**config.mk**
```make
export PLATFORM = ihp-sg13g2
export DESIGN_NAME = countdown_cascade_ctrl
export DESIGN_NICKNAME = d
export VERILOG_FILES = /design/src/rtl/countdown_pkg.sv /design/src/rtl/bcd_digit_down.sv /design/src/rtl/countdown_cascade_ctrl.sv
export SDC_FILE = /design/constraint.sdc
export NUM_CORES = 1
export LEC_CHECK = 0
export BUFFER_PORTS_ARGS = -buffer_cell sg13g2_buf_4
export CORE_AREA = 18 18 86 89
export DETAILED_ROUTE_END_ITERATION = 12
export DIE_AREA = 0 0 104 107
export SYNTH_ARGS = -nofsm -noshare
export SYNTH_HDL_FRONTEND = slang
export SYNTH_HIERARCHICAL = 1
export SYNTH_SLANG_ARGS = --single-unit
export TNS_END_PERCENT = 30
```
**constraint.sdc**
```tcl
create_clock -name clock_in -period 1.7 [get_ports clock_in]
set_clock_uncertainty 0.2 [all_clocks]
set_input_delay 0.34 -clock clock_in [delete_from_list [all_inputs] [get_ports clock_in]]
set_output_delay 0.34 -clock clock_in [all_outputs]
set_load 0.03 [all_outputs]
```
**src/rtl/countdown_pkg.sv**
```systemverilog
// Shared definitions for the two-digit BCD countdown controller:
// FSM state encoding, the decimal digit ceiling and a clamp helper.
package countdown_pkg;

  typedef enum logic [1:0] {
    ST_IDLE  = 2'd0,
    ST_RUN   = 2'd1,
    ST_PAUSE = 2'd2,
    ST_DONE  = 2'd3
  } state_t;

  localparam int BCD_MAX = 9;

  // Saturate a 4-bit preset to the highest legal value of its digit.
  function automatic logic [3:0] clamp_digit(input logic [3:0] value, input logic [3:0] max_value);
    return (value > max_value) ? max_value : value;
  endfunction

endpackage

```
**src/rtl/bcd_digit_down.sv**
```systemverilog
// One decade of a down-counter: synchronous load (clamped to DIGIT_MAX),
// decrement on enable, wraps 0 -> DIGIT_MAX and flags a borrow to the next
// digit in the same cycle the wrap happens.
module bcd_digit_down
  import countdown_pkg::*;
#(
  parameter int DIGIT_MAX = BCD_MAX
) (
  input  logic       clock_in,
  input  logic       reset,
  input  logic       load,
  input  logic [3:0] load_value,
  input  logic       enable,
  output logic [3:0] digit,
  output logic       borrow_out
);

  localparam logic [3:0] MAX_VALUE = 4'(DIGIT_MAX);

  // Borrow is taken by the next-higher digit on the same edge as our wrap.
  always_comb begin
    borrow_out = enable && (digit == 4'd0);
  end

  // Digit register: load beats decrement.
  always_ff @(posedge clock_in or negedge reset) begin
    if (!reset) begin
      digit <= 4'd0;
    end else if (load) begin
      digit <= clamp_digit(load_value, MAX_VALUE);
    end else if (enable) begin
      digit <= (digit == 4'd0) ? MAX_VALUE : digit - 4'd1;
    end
  end

endmodule

```
**src/rtl/countdown_cascade_ctrl.sv**
```systemverilog
// Two-digit BCD countdown with IDLE/RUN/PAUSE/DONE control. Counts down one
// step per tick while running, stops at 00 with a one-cycle done_pulse and
// holds end_condition high until the next load.
module countdown_cascade_ctrl
  import countdown_pkg::*;
#(
  parameter int TENS_MAX = 9
) (
  input  logic       clock_in,
  input  logic       reset,
  input  logic       tick,
  input  logic       load,
  input  logic       start,
  input  logic       pause,
  input  logic [3:0] preset_units,
  input  logic [3:0] preset_tens,
  output logic [3:0] units,
  output logic [3:0] tens,
  output logic       running,
  output logic       end_condition,
  output logic       done_pulse
);

  state_t state_reg;
  state_t state_next;
  logic   running_next;
  logic   end_next;
  logic   pulse_next;
  logic   count_en;
  logic   units_borrow;
  logic   tens_borrow;

  // Next-state and next-output decode. Commands are prioritised
  // load > start > pause; a start while already running is the winning
  // command but has no effect, so pause is dropped and a tick still counts.
  always_comb begin
    state_next   = state_reg;
    count_en     = 1'b0;
    running_next = 1'b0;
    end_next     = 1'b0;
    pulse_next   = 1'b0;

    if (load) begin
      state_next = ST_IDLE;
    end else if (start) begin
      case (state_reg)
        ST_IDLE:  state_next = (units == 4'd0 && tens == 4'd0) ? ST_DONE : ST_RUN;
        ST_PAUSE: state_next = ST_RUN;
        ST_RUN:   count_en   = tick;
        default:  state_next = state_reg;
      endcase
    end else if (state_reg == ST_RUN) begin
      if (pause) begin
        state_next = ST_PAUSE;
      end else begin
        count_en = tick;
      end
    end

    // A decrement from 01 lands on 00: finish on that same edge.
    if (count_en && tens == 4'd0 && units == 4'd1) begin
      state_next = ST_DONE;
    end

    running_next = (state_next == ST_RUN);
    end_next     = (state_next == ST_DONE);
    pulse_next   = (state_next == ST_DONE) && (state_reg != ST_DONE);
  end

  // State and flag registers.
  always_ff @(posedge clock_in or negedge reset) begin
    if (!reset) begin
      state_reg     <= ST_IDLE;
      running       <= 1'b0;
      end_condition <= 1'b0;
      done_pulse    <= 1'b0;
    end else begin
      state_reg     <= state_next;
      running       <= running_next;
      end_condition <= end_next;
      done_pulse    <= pulse_next;
    end
  end

  bcd_digit_down #(.DIGIT_MAX(BCD_MAX)) u_units (
    .clock_in   (clock_in),
    .reset      (reset),
    .load       (load),
    .load_value (preset_units),
    .enable     (count_en),
    .digit      (units),
    .borrow_out (units_borrow)
  );

  // Tens never wraps: the count stops at 00, so its borrow is unused.
  bcd_digit_down #(.DIGIT_MAX(TENS_MAX)) u_tens (
    .clock_in   (clock_in),
    .reset      (reset),
    .load       (load),
    .load_value (preset_tens),
    .enable     (units_borrow),
    .digit      (tens),
    .borrow_out (tens_borrow)
  );

  logic unused_ok;
  assign unused_ok = tens_borrow;

endmodule

```
==> impl_metrics.py, run 1 <==
metrics = {
    "timing": {
        "slew_headroom_pct": 87.5,
        "period_needed_ns": 1.49,
        "hold_ws_ns": 0.140,
        "rsz0062_at_grt": "false",
        "tns_ns": 0,
        "fmax_mhz": 671,
        "hold_violations": 0,
        "setup_violations": 0,
        "max_slew.worst_pin.slew_ns": 0.313,
        "drv_fanout": 0,
        "period_share_pct": 87.7,
        "slew_viol_final": 0,
    },
    "clocking": {
        "post_cts_resized": 0,
        "cts_sinks": 13,
        "clk_latency_ns": 0.18,
        "cts_buffer_depth": 2,
        "postCtsSetupBuffers": 0,
        "clock-root-buffer": "buf_2",
        "clk_pin_slew_worst_paths_ns": 0.08,
        "numCtsBuffers": 3,
        "tritoncts": "done",
        "cts-hold-fix-buffers": 0,
        "htreeDepth": 1,
    },
    "route": {
        "route.detailed.drc": 0,
        "drt-metal2-wl_um": 1330,
        "firstDrtPassIters": 4,
        "routed_wl_um": 2670,
        "dr_wl_metal3_um": 1300,
        "via_per_inst": 6.01,
        "vias": 691,
        "antenna_left": 0,
        "dr_wl_metal4_um": 28,
        "drtIter0Drc": 74,
        "wl_per_cell_um": 23.2,
    },
    "hold_path": {
        "hold_start": "preset_units[3]",
        "hold_path_end": "u_units/digit[0]$_DFFE_PN0P_",
        "hp-class": "in -> reg",
        "hold_depth": 3,
    },
    "critical_path": {
        "reg2reg_depth": 7,
        "crit_path_start_kind": "flip-flop",
        "reg2reg_to": "u_tens/digit[2]$_DFFE_PN0P_",
        "r2r-start": "state_reg[0]$_DFF_PN0_",
        "path_max_fanout": 7,
        "arrival_ns": 1.35,
        "crit_type": "reg -> reg",
        "reg2reg_slack_ns": 0.21,
        "cp.required_ns": 1.56,
        "cp-end-kind": "flip-flop",
    },
    "placement": {
        "dp_hpwl_um": 2150,
        "gp_congestion": 0.491,
        "numPortBuffers": 24,
    },
    "grt": {
        "grt_max_degree": 9,
        "antenna_found_initial": 0,
        "overflow": 0,
        "grt_pass1_wl_um": 4330,
        "grt_pass1_vias": 698,
        "track_usage_pct": 3.60,
    },
    "yosys": {
        "synth_warnings": 5,
        "synth_area_mm2": 0.00132,
        "syn-instance-count": 80,
        "syn_avg_cell_area_um2": 16.5,
        "syn-num-nets": 94,
    },
    "layout": {
        "areaGrowthSynthToFinish_pct": 32.6,
        "num_antenna_cells": 0,
        "drive_above_1_share_pct": 27.0,
        "final_nets": 130,
        "utilization_pct": 38.1,
    },
    "die": {
        "die-area_mm2": 0.0111,
        "num_rows": 18,
        "dieHeight_um": 107,
        "io_pins": 25,
        "fp.coreArea_mm2": 0.00460,
        "fp.dieW_um": 104,
        "taps": 0,
        "start_util_pct": 28.7,
    },
    "pwr": {
        "peakVddDrop_mv": 1.84,
        "power_density_mw_per_mm2": 380,
        "cellLeakagePower_nw": 188,
    },
    "flow_run": {
        "maxCapViolations": 0,
    },
    "outcome": {
        "status": "completed",
    },
}
## layout by cell type, fill, tap and decap left out, drive strengths merged
cell type and instances:
a221oi 1, a22oi 4, nor2b 6, nand2 3
a21oi 4, nand2b 8, and2 2, inv 3
xnor2 2, buf 34, nor2 7, or3 2
nor3 1, o21ai 7, nand3b 2, dfrbpq 13
nand3 5, nor4 3, or4 5, or2 3
## worst max path at each step
stage                                       from  slack, ns  depth (start not counted)                           to
after global routing      state_reg[0]$_DFF_PN0_       0.06                          7  u_tens/digit[1]$_DFFE_PN0P_
after CTS                 state_reg[0]$_DFF_PN0_       0.22                          7  u_tens/digit[2]$_DFFE_PN0P_
after floorplan                             tick       0.11                          7  u_tens/digit[2]$_DFFE_PN0P_
after global placement                      tick       0.10                          8  u_tens/digit[2]$_DFFE_PN0P_
final                     state_reg[0]$_DFF_PN0_       0.21                          7  u_tens/digit[2]$_DFFE_PN0P_
after detailed placement                    tick       0.08                          8  u_tens/digit[2]$_DFFE_PN0P_
## final cells by class
cell class	count	area (um2)
Clock buffer	3	27.2
Clock inverter	1	5.44
Fill cell	296	2850
Multi-Input combinational cell	65	675
Timing Repair Buffer	31	399
Sequential cell	13	637
Inverter	2	10.9
## critical path, stage by stage (launching register included)
cell and delay [ns]:
dfrbpq_1 0.25, nand2_1 0.07, nor4_1 0.21, nand2b_2 0.09
nor3_1 0.17, nand2b_2 0.13, or4_1 0.21, nand3_1 0.05
## power by group
part           internal [mW]  switching (mW)
logic                 0.0599          0.0537
clock network         0.0374          0.0648
registers              0.430          0.0200
total                  0.528           0.139
## per-layer routing
metal	global-route usage (%)	share of wire (%)	vias up
Metal2	9.11	50	307
Metal5	0	0.34	-
Metal1	-	-	368
Metal4	0	1.0	2
Metal3	5.79	49	14
## stage by stage
stage	total power [mW]	cells	worst slack, ns	area (um2)
after CTS	0.670	115	0.216	1750
after floorplan	0.509	80	0.111	1320
after detailed placement	0.573	111	0.0754	1720
final	0.666	115	0.209	1750
after global placement	0.571	111	0.104	1720
after global routing	0.694	115	0.0617	1750
No activity file was read; power rests on OpenSTA's default activity.
==> inputs of run 2 (changes only) <==
CORE_AREA = 20 20 88 91   (was 18 18 86 89)
DIE_AREA = 0 0 108 111   (was 0 0 104 107)
==> run 2 against run 1 <==
Hold slack got worse by 0.027 ns. Non-clock buffer count fell by 1. Clock-buffer cell count is the same. Cell count fell by 0.87%. Utilization decreased by 0.16 points. Die area increased by 7.7%. Worst setup slack better by 0.0027 ns. Critical endpoint is now u_tens/digit[1]$_DFFE_PN0P_.
==> impl_metrics.py, run 2 (synthesized netlist as in run 1, its figures left out) <==
metrics = {
    "flow_run": {
        "maxCapViolations": 0,
    },
    "die": {
        "fp.dieW_um": 108,
        "fp.coreArea_mm2": 0.00460,
        "taps": 0,
        "num_rows": 18,
        "die-area_mm2": 0.0120,
        "dieHeight_um": 111,
        "io_pins": 25,
        "start_util_pct": 28.7,
    },
    "layout": {
        "fin_area_mm2": 0.00175,
        "areaGrowthSynthToFinish_pct": 32.1,
        "layout_common_cells": "24 x buf_4, 13 x dfrbpq_1, 7 x nor2_1, 7 x o21ai_1",
        "num_antenna_cells": 0,
        "n_fill_cell": 297,
        "final_common_cell": "buf_4",
        "drive_above_1_share_pct": 27.2,
        "final_nets": 129,
    },
    "critical_path": {
        "startpoint": "state_reg[0]$_DFF_PN0_",
        "reg2reg_depth": 7,
        "critical_path.most_common_cell": "nand2b_2",
        "cp_top_family": "simple AND/OR/NAND/NOR gates",
        "cp-end-kind": "flip-flop",
        "path_cells": "nand2_1 > nor4_1 > nand2b_2 > nor3_1 > nand2b_2 > or3_1 > a22oi_1",
        "cp_num_buf_inv": 0,
        "cpMaxStageDelayCell": "dfrbpq_1",
        "arrival_ns": 1.33,
        "r2r-start": "state_reg[0]$_DFF_PN0_",
        "crit_path_start_kind": "flip-flop",
        "cp_slowest_stage_delay_ns": 0.25,
        "critical_path_depth": 7,
        "cp.required_ns": 1.54,
        "reg2reg_slack_ns": 0.21,
        "path_max_fanout": 7,
        "crit_type": "reg -> reg",
    },
    "clocking": {
        "postCtsSetupBuffers": 0,
        "numCtsBuffers": 3,
        "tritoncts": "done",
        "cts_buffer_depth": 2,
        "post_cts_resized": 0,
        "clock-root-buffer": "buf_2",
        "cts-hold-fix-buffers": 0,
        "clk_latency_ns": 0.18,
        "htreeDepth": 1,
        "cts_sinks": 13,
        "clk_pin_slew_worst_paths_ns": 0.08,
    },
    "pwr": {
        "peakVddDrop_mv": 2.34,
        "power_density_mw_per_mm2": 380,
        "cellLeakagePower_nw": 188,
    },
    "grt": {
        "track_usage_pct": 3.32,
        "grt_max_degree": 9,
        "grt_pass1_vias": 675,
        "antenna_found_initial": 0,
        "overflow": 0,
        "grt_pass1_wl_um": 4380,
    },
    "placement": {
        "numPortBuffers": 24,
        "postPlaceCellArea_mm2": 0.00171,
        "gp_congestion": 0.522,
        "dp_hpwl_um": 2220,
    },
    "timing": {
        "tns_ns": 0,
        "fmax_mhz": 672,
        "hold_violations": 0,
        "slew_headroom_pct": 86.8,
        "rsz0062_at_grt": "false",
        "period_needed_ns": 1.49,
        "drv_fanout": 0,
        "setup_violations": 0,
        "period_share_pct": 87.6,
        "slew_viol_final": 0,
        "max_slew.worst_pin.slew_ns": 0.331,
    },
    "route": {
        "via_per_inst": 5.89,
        "routed_wl_um": 2670,
        "antenna_left": 0,
        "wl_per_cell_um": 23.4,
        "firstDrtPassIters": 4,
        "drtIter0Drc": 37,
        "vias": 672,
        "route.detailed.drc": 0,
    },
    "outcome": {
        "status": "completed",
    },
    "hold_path": {
        "hold_start": "load",
        "hp-class": "in -> reg",
        "hold_depth": 2,
    },
}
run 2: report_power, final:
part / switching (mW) / total, mW / internal (mW)
combinational: 0.0541 / 0.114 / 0.0596
sequential: 0.0191 / 0.450 / 0.430
clock: 0.0634 / 0.101 / 0.0373
run 2: metrics by stage:
step	instances	power [mW]	setup slack (ns)	hold WS [ns]	utilization (%)
after global placement	110	0.571	0.103	0.183	37.2
after global routing	114	0.688	0.0780	0.116	37.9
after CTS	114	0.669	0.214	0.115	37.9
after floorplan	80	0.509	0.111	0.173	-
final	114	0.664	0.211	0.113	37.9
after detailed placement	110	0.573	0.0788	0.193	37.2
run 2: worst paths after layout:
check                                                to
setup / recovery            u_tens/digit[1]$_DFFE_PN0P_
hold / removal                   state_reg[1]$_DFF_PN0_
setup reg to reg            u_tens/digit[1]$_DFFE_PN0P_
hold reg to reg            u_units/digit[0]$_DFFE_PN0P_
max in group asynchronous             running$_DFF_PN0_
min in group asynchronous  u_units/digit[0]$_DFFE_PN0P_
run 2: layer usage:
layer	up-vias	global-route usage [%]	wire length, um
Metal1	367	-	-
Metal2	303	8.18	1340
Metal3	2	5.48	1300
Metal4	0	0	18
Metal5	-	0	0
run 2: cell type report:
cell class | instances | area, um2 | area share [%]
Clock inverter | 1 | 5.44 | 0.312
Multi-Input combinational cell | 65 | 675 | 38.6
Clock buffer | 3 | 27.2 | 1.56
Sequential cell | 13 | 637 | 36.4
Timing Repair Buffer | 30 | 392 | 22.4
Inverter | 2 | 10.9 | 0.623
==> inputs of run 3 (changes only) <==
==> constraint.sdc (replaced) <==
create_clock -name clock_in -period 1.7 [get_ports clock_in]
set_clock_uncertainty 0.2 [all_clocks]
set_input_delay 0.255 -clock clock_in [delete_from_list [all_inputs] [get_ports clock_in]]
set_output_delay 0.255 -clock clock_in [all_outputs]
set_load 0.03 [all_outputs]
==> run 3 against run 2 <==
Sequential power hardly changed. Maximum frequency is 4.3% lower. Utilization is 0.16 points lower. Combinational power hardly changed. Total power hardly changed. Global-route usage is 0.15 points lower. Non-clock buffer count is 1 lower. Wire length is 0.94% higher. Worst setup slack worse by 0.066 ns. Largest cell class unchanged.
==> impl_metrics.py, run 3 (synthesized netlist as in run 1, its figures left out) <==
metrics = {
    "outcome": {
        "status": "completed",
    },
    "clocking": {
        "cts_buffer_depth": 2,
        "postCtsSetupBuffers": 0,
        "clk_latency_ns": 0.18,
        "post_cts_resized": 0,
        "clk_pin_slew_worst_paths_ns": 0.09,
        "numCtsBuffers": 3,
        "htreeDepth": 1,
        "cts_sinks": 13,
        "clock-root-buffer": "buf_2",
        "tritoncts": "done",
        "cts-hold-fix-buffers": 0,
    },
    "layout": {
        "final_nets": 128,
        "layout_common_cells": "24 x buf_4, 13 x dfrbpq_1, 7 x nor2_1, 7 x o21ai_1",
        "areaGrowthSynthToFinish_pct": 31.6,
        "num_antenna_cells": 0,
        "drive_above_1_share_pct": 27.4,
        "final_common_cell": "buf_4",
        "n_fill_cell": 302,
        "utilization_pct": 37.8,
        "finalNonFillerCells": 113,
    },
    "route": {
        "vias": 670,
        "route.detailed.drc": 0,
        "drt-metal2-wl_um": 1380,
        "wl_per_cell_um": 23.8,
        "antenna_left": 0,
        "firstDrtPassIters": 4,
        "routed_wl_um": 2690,
        "dr_wl_metal4_um": 7,
        "dr_wl_metal3_um": 1310,
        "via_per_inst": 5.93,
        "drtIter0Drc": 21,
    },
    "timing": {
        "tns_ns": 0,
        "period_needed_ns": 1.56,
        "period_share_pct": 91.5,
        "fmax_mhz": 643,
        "drv_fanout": 0,
        "setup_violations": 0,
        "slew_headroom_pct": 87.9,
        "rsz0062_at_grt": "false",
        "hold_violations": 0,
        "slew_viol_final": 0,
        "max_slew.worst_pin.slew_ns": 0.304,
    },
    "pwr": {
        "power_density_mw_per_mm2": 382,
        "cellLeakagePower_nw": 187,
        "peakVddDrop_mv": 0.748,
    },
    "die": {
        "start_util_pct": 28.7,
        "fp.dieW_um": 108,
        "fp.coreArea_mm2": 0.00460,
        "taps": 0,
        "num_rows": 18,
        "dieHeight_um": 111,
        "die-area_mm2": 0.0120,
        "io_pins": 25,
    },
    "critical_path": {
        "arrival_ns": 1.40,
        "cp_num_buf_inv": 0,
        "cpMaxStageDelayCell": "dfrbpq_1",
        "reg2reg_depth": 7,
        "reg2reg_to": "u_tens/digit[2]$_DFFE_PN0P_",
        "cp_top_family": "simple AND/OR/NAND/NOR gates",
        "cp.required_ns": 1.55,
        "reg2reg_slack_ns": 0.14,
        "path_max_fanout": 7,
        "r2r-start": "state_reg[0]$_DFF_PN0_",
        "cp-end-kind": "flip-flop",
        "crit_type": "reg -> reg",
        "critical_path.most_common_cell": "nand2b_2",
        "crit_path_start_kind": "flip-flop",
        "path_cells": "nand2_1 > nor4_1 > nand2b_2 > nor3_1 > nand2b_2 > or4_1 > nand3_1",
        "cp_slowest_stage_delay_ns": 0.26,
    },
    "placement": {
        "gp_congestion": 0.522,
        "dp_hpwl_um": 2250,
        "dp.cells": 109,
        "numPortBuffers": 24,
    },
    "grt": {
        "grt_busiest_layer": "Metal2",
        "antenna_found_initial": 0,
        "overflow": 0,
        "gr-usage-metal4_pct": 0,
        "grt_use_metal2_pct": 7.44,
        "grt_max_degree": 9,
        "grt_use_metal3_pct": 5.51,
        "grt_pass1_wl_um": 4320,
        "track_usage_pct": 3.17,
        "grt_pass1_vias": 661,
    },
    "hold_path": {
        "hp-class": "in -> reg",
        "hold_path_end": "u_units/digit[0]$_DFFE_PN0P_",
        "hold_start": "preset_units[3]",
        "hold_depth": 3,
    },
    "flow_run": {
        "maxCapViolations": 0,
    },
}
-- run 3: changes by cell type in the layout (fill, tap and decap cells not counted) --
cell	previous run	this run
buf_1	6	5
-- run 3: per-layer routing --
layer | part of all wire, % | vias up
Metal4 | 0.26 | 0
Metal2 | 51 | 303
Metal5 | 0 | -
Metal1 | - | 365
Metal3 | 49 | 2
-- run 3: layout make-up --
type                            instances  area, um2  share of cell area, %
Clock buffer                            3       27.2                   1.56
Clock inverter                          1       5.44                  0.313
Inverter                                2       10.9                  0.626
Multi-Input combinational cell         65        675                   38.8
Sequential cell                        13        637                   36.6
Timing Repair Buffer                   29        385                   22.1
-- run 3: how the worst max path moves through the flow --
stage	start	end	depth (start not counted)
detailed placement	tick	u_tens/digit[2]$_DFFE_PN0P_	8
global route	state_reg[0]$_DFF_PN0_	u_tens/digit[2]$_DFFE_PN0P_	7
floorplan	tick	u_tens/digit[2]$_DFFE_PN0P_	7
CTS	state_reg[0]$_DFF_PN0_	u_tens/digit[2]$_DFFE_PN0P_	7
global placement	tick	u_tens/digit[2]$_DFFE_PN0P_	8
finish	state_reg[0]$_DFF_PN0_	u_tens/digit[2]$_DFFE_PN0P_	7
-- run 3: stage by stage --
step	cell area [um2]	power, mW	setup slack, ns	hold slack [ns]
floorplan	1320	0.509	0.196	0.111
global placement	1710	0.571	0.152	0.183
detailed placement	1710	0.573	0.0769	0.199
CTS	1740	0.668	0.124	0.0498
global route	1740	0.688	0.0219	0.0469
finish	1740	0.664	0.145	0.0512
-- run 3: tightest hold or removal path: cells and delay by family --
kind	cells	cell delay, ns
compound gates	2	0.08
buf+inv	1	0.06
-- run 3: power by group --
group | total [mW] | internal (mW) | switching, mW
Combinational | 0.113 | 0.0595 | 0.0533
Clock | 0.101 | 0.0374 | 0.0638
Sequential | 0.450 | 0.430 | 0.0197
Total | 0.664 | 0.527 | 0.137
